### src/rtl/fetch_queue_pkg.sv
// Shared types for the fetch queue: the fetch-to-issue packet and its width.
package fetch_queue_pkg;

    typedef struct packed {
        logic [31:0] pc;
        logic [31:0] instr;
    } pipe_in_t;

    localparam int PIPE_IN_W = $bits(pipe_in_t);

endpackage

### src/rtl/fetch_queue.sv
// Circular FIFO decoupling fetch from the rs_scheduler issue stage.
// Status outputs come from registered count only; deq_data reads storage at head.
module fetch_queue
    import fetch_queue_pkg::*;
#(
    parameter int DEPTH = 4
) (
    input  logic                       clk,
    input  logic                       reset,
    input  logic                       flush,
    input  logic                       enq_valid,
    input  pipe_in_t                   enq_data,
    output logic                       enq_ready,
    output logic                       deq_valid,
    output pipe_in_t                   deq_data,
    input  logic                       deq_ready,
    output logic [$clog2(DEPTH):0]     count,
    output logic                       full,
    output logic                       empty
);

    localparam int PW = $clog2(DEPTH);
    localparam int CW = PW + 1;

    // Handshake: a transfer fires on a cycle where valid and ready are both
    // high at the rising edge. enq_ready depends only on count, so a full queue
    // never accepts a packet, even while its head is being dequeued.
    pipe_in_t          mem [DEPTH];
    logic [PW-1:0]     head;
    logic [PW-1:0]     tail;
    logic              enq_fire;
    logic              deq_fire;

    assign full      = (count == CW'(DEPTH));
    assign empty     = (count == '0);
    assign enq_ready = ~full;
    assign deq_valid = ~empty;
    assign enq_fire  = enq_valid & enq_ready;
    assign deq_fire  = deq_valid & deq_ready;

    // Gating by empty hides stale storage, so the array needs no reset.
    assign deq_data  = empty ? pipe_in_t'('0) : mem[head];

    always_ff @(posedge clk) begin
        if (!reset) begin
            head  <= '0;
            tail  <= '0;
            count <= '0;
        end else if (flush) begin
            head  <= '0;
            tail  <= '0;
            count <= '0;
        end else begin
            if (enq_fire) begin
                tail <= tail + PW'(1);
            end
            if (deq_fire) begin
                head <= head + PW'(1);
            end
            if (enq_fire && !deq_fire) begin
                count <= count + CW'(1);
            end else if (!enq_fire && deq_fire) begin
                count <= count - CW'(1);
            end
        end
    end

    always_ff @(posedge clk) begin
        if (reset && !flush && enq_fire) begin
            mem[tail] <= enq_data;
        end
    end

endmodule

### config.mk
export PLATFORM = ihp-sg13g2
export DESIGN_NAME = fetch_queue
export DESIGN_NICKNAME = d
export VERILOG_FILES = /design/src/rtl/fetch_queue_pkg.sv /design/src/rtl/fetch_queue.sv
export SDC_FILE = /design/constraint.sdc
export NUM_CORES = 1
export LEC_CHECK = 0
export BUFFER_PORTS_ARGS = -buffer_cell sg13g2_buf_4
export CAP_MARGIN = 20
export CELL_PAD_IN_SITES_DETAIL_PLACEMENT = 0
export CELL_PAD_IN_SITES_GLOBAL_PLACEMENT = 1
export CORE_UTILIZATION = 40
export DETAILED_ROUTE_END_ITERATION = 10
export GPL_ROUTABILITY_DRIVEN = 0
export HOLD_SLACK_MARGIN = 0.02
export PLACE_DENSITY = 0.76
export SKIP_CTS_REPAIR_TIMING = 1
export SLEW_MARGIN = 0
export SYNTH_ARGS = -nofsm -noshare
export SYNTH_HDL_FRONTEND = slang
export SYNTH_SLANG_ARGS = --single-unit
### constraint.sdc
create_clock -name clk -period 1.5 [get_ports clk]
set_clock_uncertainty 0.05 [all_clocks]
set_input_delay 0.3 -clock clk [delete_from_list [all_inputs] [get_ports clk]]
set_output_delay 0.3 -clock clk [all_outputs]
set_load 0.01 [all_outputs]
After elaboration in Yosys (flattened, before gate mapping)
Memories as Yosys holds them, arrays and structs flattened. A register that Yosys moved wholly into a read port is not among the register bits.
Index checks and enable logic that the tools add are counted.

word-level totals
  register bits = 7
  memory bits (writable) = 256
  memories kept = 1

memory list
  memory  words  bits a word  read ports  clocked after Yosys merged registers in  wr ports  RTL line           RTL
  mem     4      64           1           1                                        1         fetch_queue.sv:28  pipe_in_t mem [DEPTH];

operators by class
  $add $sub $neg = 4
  eq/ne operators = 1
  mux-type cells = 7
  bitwise operators = 5
  reduce and logical (&&, ||, !) cells = 10

operators by type and width
  kind                                                                number
  64-bit 2-to-1 mux                                                   1
  3-bit 2-to-1 mux                                                    2
  2-bit by 1-bit adder with 2-bit output, second input constant       2
  1-bit logical AND                                                   4
  2-bit 2-to-1 mux                                                    2
  3-bit by 1-bit adder with 3-bit output, second input constant       1
  3-bit equality test, second input constant                          1
  1-bit zero test                                                     3
  3-bit zero test                                                     1
  1-bit inverter                                                      3
  3-bit by 1-bit subtractor with 3-bit output, second input constant  1
  1-bit bitwise AND                                                   2
  1-bit 2-to-1 mux                                                    2
  2-bit nonzero test                                                  1
  2-bit OR reduction                                                  1

Depth between registers and ports, before layout
Gate-level depths: netlist of run 1.

  depth in word-level cells = 7
  gate-level depth with buffers = 7

Worst setup path before layout of run 1
No wires, ideal clock.

  kind = register to output
  start point = register count[2]
  end point = output port deq_data[10] in the netlist's numbering
  data arrival time = 0.935 ns
  data required time = 1.150 ns
  path slack = 0.215 ns
  stages on the path, launching flop included = 7
  cells stage by stage = dfrbpq_1 -> buf_2 -> nor3_1 -> inv_1 -> buf_2 -> buf_1 -> and2_1

RTL lines
  element                 RTL line           RTL
  from (decl)             fetch_queue.sv:17  output logic [$clog2(DEPTH):0] count,
  from (signal assigned)  fetch_queue.sv:61  count <= count + CW'(1);
  from (signal assigned)  fetch_queue.sv:63  count <= count - CW'(1);
  to (decl)               fetch_queue.sv:15  output pipe_in_t deq_data,

==> summary.md, run 1 <==
| Metric | Value |
|---|---|
| First-pass GRT wire length | 56,500 um |
| Inserted Diodes | 0 |
| Synthesized area per cell | 29.7 um^2 |
| Comb power frac | 7.6% |
| Die area | 0.0732 mm^2 |
| Crit path max fanout | 7 |
| Global route overflow | 0 |
| Post-synthesis simple-gate area fraction | 3.79% |
| Reg area | 0.0130 mm^2 |
| Share of the synthesized area in the top cell type | 58.5% |
| Yosys cell types | 27 |
| Setup TNS | 0 ns |
| Drt wl/cell | 29.2 um |
| Max stage delay on crit path | 0.25 ns |
| Core ar. | 0.0542 mm^2 |
| Most frequent cells in the layout | tiehi, dfrbpq_1, mux2_1, buf_4 |
| Share of cells above drive strength 1 | 21.5% |
| Hold Path Class | input port to register |
| Mapped Cells | 747 |
| DR vias | 6,734 |
| Residual antenna-violating net count after detailed routing | 0 |
| Die width | 270 um |
| Die H | 270 um |
| FP Rows | 61 |
| Switching pwr | 0.00293 W |
| Area of placed instances | 0.0261 mm^2 |
| Static Leakage | 1840 nW |
| Largest net degree at the start of global routing | 9 |
| Starting Density | 40.9% |
| Worst hold margin | 0.144 ns |
| Commonest non-fill, non-tap cell in the layout | tiehi |
| Final Slew Violations | 0 |
| Worst path bufs/invs | 3 |
| Post-synthesis register bit count | 265 |
| Slowest-stage cell, CP | mux4_1 |
| GRT Util Overall | 6.59% |
| Area occupied by multi-input gates | 0.00808 mm^2 |
| Final Setup Violations | 0 |
| Synth Warn # | 1 |
| FILL cells | 2,786 |
| Final #Nets | 1,314 |
| Post-synthesis xor/xnor area fraction | 0.393% |
| Max-cap violations | 0 |
| Critical Path RT | 1.15 ns |
| Register area share after synthesis | 58.5% |
| Initial drt markers | 171 |
| Switching Share | 15.4% |
| Initial antenna violation count | 0 |
| Clk pwr share | 34.7% |
| Vias in the first global route | 7,822 |
| H-tree depth | 3 |
| Clock Sinks | 265 |
| Compound-Gate Fraction of Synth Area | 0.294% |
| Post-Syn Area | 0.0222 mm^2 |
| WL Metal4 | 6 um |
| Max VDD drop | 0.00823 V |
| Top layer in use | Metal4 |
| Total wire length | 36,500 um |
| Port buffer count | 139 |
| CTS max path bufs | 3 |
| Cell-internal power | 0.0160 W |
| DRT Pass-1 Iters | 4 |
| RSZ-0062 raised after global routing | yes |
| CP Cell Sequence | buf_8, buf_16, mux4_1, and2_1, buf_4 |
| WS Path Type | register to output port |
| Synth top area cells | dfrbpq_1, mux2_1, mux4_1 |
| Final hold violations | 0 |
| DRC Markers | 0 |
| Prevailing post-synth register cell | dfrbpq_1 |
| Max-fanout violation count | 0 |
| IO Count | 140 |
| Least-Margin Pin Slew | 0.225 ns |
| Root Buffer | buf_8 |
| CTS buffer count | 43 |
| Status | complete, no violations |
| P&R area growth vs syn | 29.0% |
| Relative slew margins | 91.0% |
| CP startpoint kind | register |
| Wl on Metal2 | 19,100 um |
| F_max | 677 MHz |
| Largest family of logic cells by synthesized area | multiplexers |
| PwrDens | 663 mW/mm^2 |
| Flop pwr share | 57.8% |
| Metal3 Wirelength | 17,500 um |
| Final Cell Area | 0.0286 mm^2 |
| CTS tree | done |
| Delay-heaviest family, CP | buffers and inverters |
| Worst setup EP type | output port |
| Vias per inst | 5.38 |
| Worst-Skew Late Latency | 0.30 ns |
| Cell taking the most area after synthesis | dfrbpq_1 |
| DPL Wire Length | 28,100 um |
| Minimum clock period | 1.48 ns |
| Mux contribution to synthesized area | 31.9% |
| Clock Pin Slew Worst Setup and Hold Paths | 0.03 ns |
| Data arrival time of the worst path | 1.13 ns |
| Part of the cycle the worst path needs | 98.5% |
| Tapcells | 0 |
[cell type report]
cell class	count	area share (%)
timing repair buffer	243	12.3
clock buffer	50	7.24
inverter	2	0.0444
tie	265	6.72
sequential	265	45.4
multi-input combinational	425	28.2
clock inverter	1	0.0190
[flip-flops by register name, summed over array words and instances, names as in the netlist, named ones only]
name	flops
head	2
count	3
tail	2
mem	256
[worst register-to-register path: stages, from the launching register on]
cell      delay, ns
dfrbpq_2       0.19
buf_1          0.08
nand2b_2       0.06
o21ai_1        0.15
or4_2          0.15
buf_4          0.13
buf_1          0.19
mux2_1         0.20
[per-stage QoR]
step,cells,total power [W],worst slack (ns),util [%]
global placement,1196,0.0124,0.0526,48.1
global route,1251,0.0195,-0.0865,52.8
CTS,1247,0.0190,-0.249,51.9
floorplan,1011,0.0120,0.215,-
detailed placement,1196,0.0125,0.0422,48.1
finish,1251,0.0190,0.0222,52.8
[worst paths after layout]
path | start | to | slack, ns | cells after the start
hold reg to reg | mem[0][51] | mem[0][51] | 0.26 | 1
setup / recovery | register | deq_data[63] | 0.02 | 5
setup reg to reg | count[2] | mem[0][21] | 0.17 | 7
hold / removal | enq_data[2] | mem[0][2] | 0.14 | 2
[cell families (layout without fill, tap and decap cells)]
kind of cell,Yosys count,count (layout)
xor gates and xnor gates,6,6
and+or+nand+nor,92,92
muxes,320,320
other,1,265
buffers and inverters,56,296
AOI/OAI and AO/OA,7,7
DFF,265,265
[synthesized netlist by cell type, types with 2 or more instances]
library cell,count
dfrbpq_1,265
o21ai_1,2
nor3_1,2
nor2b_1,2
nor2_1,10
buf_2,12
a21oi_1,4
and2_1,65
xnor2_1,2
buf_16,13
nand3b_1,3
mux2_1,256
buf_8,9
nand2_1,3
mux4_1,64
xor2_1,4
buf_1,13
buf_4,7
inv_1,2
nand2b_1,2
[layer usage]
layer   GRT usage [%]  vias up
Metal1              -     3757
Metal2           14.9     2973
Metal3           11.7        4
Metal4              0        0
Metal5              0        -
[power groups by stage]
stage	logic (W)	registers [W]	clock network [W]
6_report	0.00144	0.0110	0.00658
5_1_grt	0.00157	0.0110	0.00691
3_5_place_dp	0.00141	0.0110	0
2_1_floorplan	0.00102	0.0109	0
4_1_cts	0.00142	0.0110	0.00664
3_3_place_gp	0.00140	0.0110	0
Note: power is estimated with default switching activity, not from simulation.
==> run 2, diff against run 1 <==
Settings changed: PLACE_DENSITY 0.76 to 0.78.
Clock period 1.5 ns to 1.3 ns, I/O delays scaled along.
==> run 2 against run 1 <==
Net effect: the flow now finishes with violations (negative setup slack); power is 16% higher; sequential share of layout area is 2.7 points lower; first-iteration DRC count is 43% higher; via count is 3.1% higher; global-route usage is 0.18 points higher; clock power is 15% higher; final area is 6.3% higher; setup slack worse by 0.24 ns; largest cell class unchanged; highest routed layer unchanged.
==> summary.md, run 2 (synthesis gave the netlist of run 1 again) <==
| Metric | Value |
|---|---|
| Vias in the first global route | 7,888 (+0.84%) |
| Global route overflow | 0 (unchanged) |
| Crit path max fanout | 8 (+1) |
| Part of the cycle the worst path needs | 117% |
| DRT Pass-1 Iters | 4 (unchanged) |
| Wl on Metal2 | 20,400 um (+7.3%) |
| DRC Markers | 0 (unchanged) |
| F_max | 658 MHz |
| Max-cap violations | 0 (unchanged) |
| Port buffer count | 139 (unchanged) |
| Static Leakage | 1780 nW (-3.2%) |
| Worst r2r path cells | 9 (+2) |
| CTS max path bufs | 3 (unchanged) |
| WL Metal4 | 184 um (+3000%) |
| Vias per inst | 5.45 (+1.3%) |
| Die H | 270 um (unchanged) |
| CP startpoint kind | register |
| Die width | 270 um (unchanged) |
| Worst-Skew Late Latency | 0.30 ns (about the same) |
| Largest Register | mem |
| Final #Nets | 1,337 (+1.8%) |
| First-pass GRT wire length | 57,800 um (+2.3%) |
| Worst setup endpoint | deq_data[55] |
| PwrDens | 722 mW/mm^2 (+9.0%) |
| Relative slew margins | 92.7% (+1.6 points) |
| Die area | 0.0732 mm^2 (unchanged) |
| CTS buffer count | 43 (unchanged) |
| Initial antenna violation count | 0 (unchanged) |
| Final Setup Violations | 214 (+214) |
| Finished Layout Cells | 1,274 (+1.8%) |
| Metal3 Wirelength | 17,700 um (+1.4%) |
| Setup TNS | -13.84 ns (-13.84 ns) |
| Reg2reg start | count[0] |
| Status | finished, violations left |
| Hold Path Class | input port to register |
| Minimum clock period | 1.52 ns |
| Clock Pin Slew Worst Setup and Hold Paths | 0.03 ns (about the same) |
| Data arrival time of the worst path | 1.21 ns (+0.08 ns) |
| Tapcells | 0 (unchanged) |
| Largest registers | mem: 256 flops, count: 3 flops |
| Core ar. | 0.0542 mm^2 (unchanged) |
| Commonest non-fill, non-tap cell in the layout | tiehi |
| DP Cell Count | 1,194 (-0.17%) |
| DPL Wire Length | 28,500 um (+1.2%) |
| Reg area | 0.0130 mm^2 (unchanged) |
| Largest net degree at the start of global routing | 9 (unchanged) |
| P&R area growth vs syn | 37.1% |
| CTS tree | done |
| Total power | 0.0220 W (+16%) |
| Worst setup EP type | output port |
| H-tree depth | 3 (unchanged) |
| Util after Layout | 56.1% (+3.3 points) |
| FP Rows | 61 (unchanged) |
| Inserted Diodes | 0 (unchanged) |
| Share of cells above drive strength 1 | 23.9% (+2.4 points) |
| Final Slew Violations | 0 (unchanged) |
| Final hold violations | 0 (unchanged) |
| DR vias | 6,945 (+3.1%) |
| Initial drt markers | 245 (+43%) |
| Total wire length | 38,300 um (+4.9%) |
| Most frequent cells in the layout | tiehi, dfrbpq_1, mux2_1, buf_4, buf_16 |
| WS Path Type | register to output port |
| Final WS setup | -0.219 ns (-0.241 ns) |
| Drt wl/cell | 30.1 um (+3.0%) |
| Least-Margin Pin Slew | 0.184 ns (-0.0410 ns) |
| Area occupied by multi-input gates | 0.00811 mm^2 (+0.27%) |
| HP Start | enq_data[36] |
| Worst slack, placed | -0.216 ns (-0.258 ns) |
| Starting Density | 40.9% (unchanged) |
| GRT Util Overall | 6.77% (+0.18 points) |
| R2R Setup Slk | -0.06 ns (-0.23 ns) |
| RSZ-0062 raised after global routing | yes |
| Failing checks | negative setup slack |
| Critical Path RT | 0.99 ns (-0.16 ns) |
| IO Count | 140 (unchanged) |
| Worst R2R End | mem[2][2] |
| Residual antenna-violating net count after detailed routing | 0 (unchanged) |
| Max FFs per register | 256 (unchanged) |
| Max VDD drop | 0.0364 V (+340%) |
| Root Buffer | buf_8 |
| Max-fanout violation count | 0 (unchanged) |
| Clock Sinks | 265 (unchanged) |
| FILL cells | 2,658 (-4.6%) |
## run 2: cell types whose count changed in the layout (fill, tap and decap cells not counted), moves of 3 or more
cell    delta
buf_4     -18
buf_16    +41
buf_2      -6
buf_8     +11
and2_1     -3
buf_1      -5
and2_2     +3
## run 2: where the power goes
group          switching (W)  internal, W  total, W
sequential          0.000334       0.0123    0.0127
clock                0.00248      0.00507   0.00755
combinational       0.000557      0.00120   0.00176
## run 2: through the flow
stage	hold slack, ns	cell area [um^2]
after floorplan	0.249	24100
after global placement	0.258	26500
after detailed placement	0.259	26500
after CTS	0.0774	28600
after global routing	0.0718	30400
final	0.111	30400
## run 2: how the worst min path moves through the flow
stage	slack [ns]	cells past startpoint	to
after floorplan	0.25	1	mem[2][10]
after global placement	0.26	1	mem[2][58]
after detailed placement	0.26	1	mem[1][46]
after CTS	0.08	2	mem[3][52]
after global routing	0.07	2	mem[0][51]
final	0.11	2	mem[3][36]
## run 2: metal layers
layer | global-route usage [%] | share of wire [%]
Metal2 | 15.7 | 53
Metal3 | 11.7 | 46
Metal4 | 0 | 0.48
Metal5 | 0 | 0
## run 2: worst max-delay path, stage by stage (launching register included)
cell and delay [ns]:
dfrbpq_2 0.24, buf_2 0.12, buf_8 0.11, mux4_1 0.26, and2_1 0.09, buf_4 0.07
## run 2: area by class of cell
type,count,share of cell area (%)
sequential,265,42.7
multi-input combinational,425,26.7
timing repair buffer,266,17.4
clock buffer,50,6.81
tie,265,6.32
inverter,2,0.0418
clock inverter,1,0.0179
==> run 3, diff against run 2 <==
Settings changed: ABC_AREA set to 1, MAX_ROUTING_LAYER set to Metal4, PLACE_DENSITY 0.78 to 0.83.
==> run 3 against run 2 <==
Net effect: the run still ends with negative setup slack unresolved; hold slack better by 0.034 ns; die area up 5.7%; largest cell class unchanged; core utilization rose by 2.6 points.
==> summary.md, run 3 <==
| Metric | Value |
|---|---|
| Max-fanout violation count | 0 (unchanged) |
| CTS tree | done |
| Synth cell count leaders | o21ai_1, dfrbpq_1, nand2_1 |
| GRT Util Overall | 10.4% (+3.6 points) |
| Static Leakage | 1800 nW (+1.1%) |
| Relative slew margins | 92.8% (+0.16 points) |
| FP Rows | 63 (+3.3%) |
| Final #Nets | 2,109 (+58%) |
| Largest net degree at the start of global routing | 9 (unchanged) |
| Max FFs per register | 256 (unchanged) |
| Final Cell Area | 0.0339 mm^2 (+11%) |
| Synth top area cells | dfrbpq_1, o21ai_1, nand2_1 |
| Largest Register | mem |
| Most frequent cell after synthesis | o21ai_1 |
| R2R Setup Slk | 0.04 ns (+0.10 ns) |
| Die width | 278 um (+2.8%) |
| Worst r2r path cells | 9 (unchanged) |
| DPL Wire Length | 34,700 um (+22%) |
| F_max | 663 MHz (+0.72%) |
| Initial drt markers | 400 (+63%) |
| Global route overflow | 0 (unchanged) |
| DRT Pass-1 Iters | 6 (+2) |
| Most frequent cells in the layout | o21ai_1, tiehi, dfrbpq_1, nand2_1, buf_4 |
| Final hold violations | 0 (unchanged) |
| Tapcells | 0 (unchanged) |
| WP depth | 8 (+3) |
| CP Cell Sequence | inv_4, buf_16, buf_16, buf_2, nand2b_1, nand3_1, a21oi_1, buf_4 |
| PwrDens | 662 mW/mm^2 (-8.4%) |
| Reg2reg start | count[1] |
| Max VDD drop | 0.0141 V (-61%) |
| RSZ-0062 raised after global routing | yes |
| Core ar. | 0.0577 mm^2 (+6.4%) |
| Least-Margin Pin Slew | 0.180 ns (-0.00404 ns) |
| Max-cap violations | 0 (unchanged) |
| Port buffer count | 139 (unchanged) |
| Die area | 0.0773 mm^2 (+5.7%) |
| Most common cell on crit path | buf_16 |
| Status | finished, violations left |
| CTS buffer count | 43 (unchanged) |
| Total wire length | 46,300 um (+21%) |
| Share of the synthesized area in the top cell type | 54.9% (-3.6 points) |
| Failing checks | negative setup slack |
| Finished Layout Cells | 2,046 (+61%) |
| Hold Path Class | input port to register |
| Final Slew Violations | 0 (unchanged) |
| IO Count | 140 (unchanged) |
| DP Cell Count | 1,977 (+66%) |
| Hold depth | 3 (+1) |
| CP startpoint kind | register |
| P&R area growth vs syn | 43.3% |
| Max stage delay on crit path | 0.21 ns (-0.05 ns) |
| Largest registers | mem: 256 flops, count: 3 flops |
| Post-synthesis register bit count | 265 (unchanged) |
| Clock Sinks | 265 (unchanged) |
| Prevailing post-synth register cell | dfrbpq_1 |
| Starting Density | 40.9% (about the same) |
| Critical Path RT | 0.99 ns (about the same) |
| Minimum clock period | 1.51 ns (-0.0109 ns) |
| Worst path bufs/invs | 5 (+2) |
| Part of the cycle the worst path needs | 116% (-0.84 points) |
| CTS max path bufs | 3 (unchanged) |
| DR vias | 10,600 (+53%) |
| Worst setup EP type | output port |
| Drt wl/cell | 22.6 um (-25%) |
| Die H | 278 um (+2.8%) |
| Root Buffer | buf_8 |
| Register area share after synthesis | 54.9% (-3.6 points) |
| Final WS setup | -0.208 ns (+0.0109 ns) |
| Share of cells above drive strength 1 | 24.1% (+0.28 points) |
| Data arrival time of the worst path | 1.20 ns (about the same) |
| Inserted Diodes | 0 (unchanged) |
| DRC Markers | 0 (unchanged) |
| Commonest non-fill, non-tap cell in the layout | o21ai_1 |
| Initial antenna violation count | 0 (unchanged) |
| Hold EP | mem[2][10] |
| First-pass GRT wire length | 70,500 um (+22%) |
| H-tree depth | 3 (unchanged) |
| Mapped Cells | 1,454 (+95%) |
| FILL cells | 2,938 (+11%) |
| Yosys cell types | 25 (-7.4%) |
| Area of placed instances | 0.0289 mm^2 (+8.9%) |
| WS Path Type | register to output port |
| Vias in the first global route | 11,100 (+41%) |
| Synthesized area per cell | 16.3 um^2 (-45%) |
| Synth Warn # | 1 (unchanged) |
| Worst-Skew Late Latency | 0.30 ns (about the same) |
| HP Start | enq_data[10] |
| Clock Pin Slew Worst Setup and Hold Paths | 0.03 ns (about the same) |
| Delay-heaviest family, CP | buffers and inverters |
| Final Setup Violations | 64 (-70%) |
| Post-Syn Area | 0.0236 mm^2 (+6.5%) |
| Worst R2R End | mem[2][50] |
| Slowest-stage cell, CP | dfrbpq_2 |
| Residual antenna-violating net count after detailed routing | 0 (unchanged) |
| Vias per inst | 5.20 (-4.6%) |
| Crit path max fanout | 8 (unchanged) |
| Cell taking the most area after synthesis | dfrbpq_1 |
run 3: worst register-to-register path: cells and delay by family (launching register included):
kind | cells | stage delay [ns]
AND/OR/NAND/NOR | 2 | 0.20
AO/OA/AOI/OAI | 2 | 0.20
buffers and inverters | 5 | 0.49
flip-flops | 1 | 0.21
run 3: area by class of cell:
class	instances	area, um^2	area share, %
inverter	136	749	2.21
clock buffer	50	2070	6.12
sequential	265	13000	38.4
tie	265	1920	5.68
timing repair buffer	387	7500	22.2
clock inverter	1	5.44	0.0161
multi-input combinational	942	8610	25.4
run 3: cell families (layout without fill, tap and decap cells):
group	Yosys count	in the layout	synth area share, %
and+or+nand+nor	490	490	16.9
AOI/OAI and AO/OA	451	451	17.3
DFF	265	265	54.9
buffers and inverters	246	574	10.8
other	1	265	0.0307
xor gates and xnor gates	1	1	0.0614
run 3: per-layer routing:
layer / vias to the layer above / wire length (um) / global-route usage (%)
Metal3: 109 / 19900 / 12.6
Metal1: 5891 / - / -
Metal5: - / 0 / -
Metal2: 4643 / 25600 / 18.0
Metal4: 0 / 779 / 0.0668
run 3: through the flow:
stage               setup WS [ns]  total power [W]  util, %  setup TNS, ns  hold WS, ns
global placement          -0.0618           0.0145     50.0         -0.812        0.224
global route               -0.297           0.0231     58.7         -18.99        0.124
detailed placement        -0.0911           0.0146     50.0          -2.78        0.228
floorplan                   0.140           0.0139        -              0        0.214
finish                     -0.208           0.0224     58.7          -9.72        0.146
CTS                        -0.406           0.0222     53.6         -19.76        0.114
run 3: worst max-delay path by stage:
stage | to | slack (ns)
finish | deq_data[37] | -0.21
global route | deq_data[50] | -0.30
CTS | deq_data[4] | -0.41
detailed placement | mem[3][5] | -0.09
global placement | mem[3][8] | -0.06
floorplan | mem[1][48] | 0.14
run 3: power breakdown:
| group | total, W | internal, W | switching, W |
|---|---|---|---|
| Sequential | 0.0127 | 0.0123 | 0.000307 |
| Clock | 0.00755 | 0.00507 | 0.00248 |
| Combinational | 0.00220 | 0.00119 | 0.00101 |
| Total | 0.0224 | 0.0186 | 0.00380 |
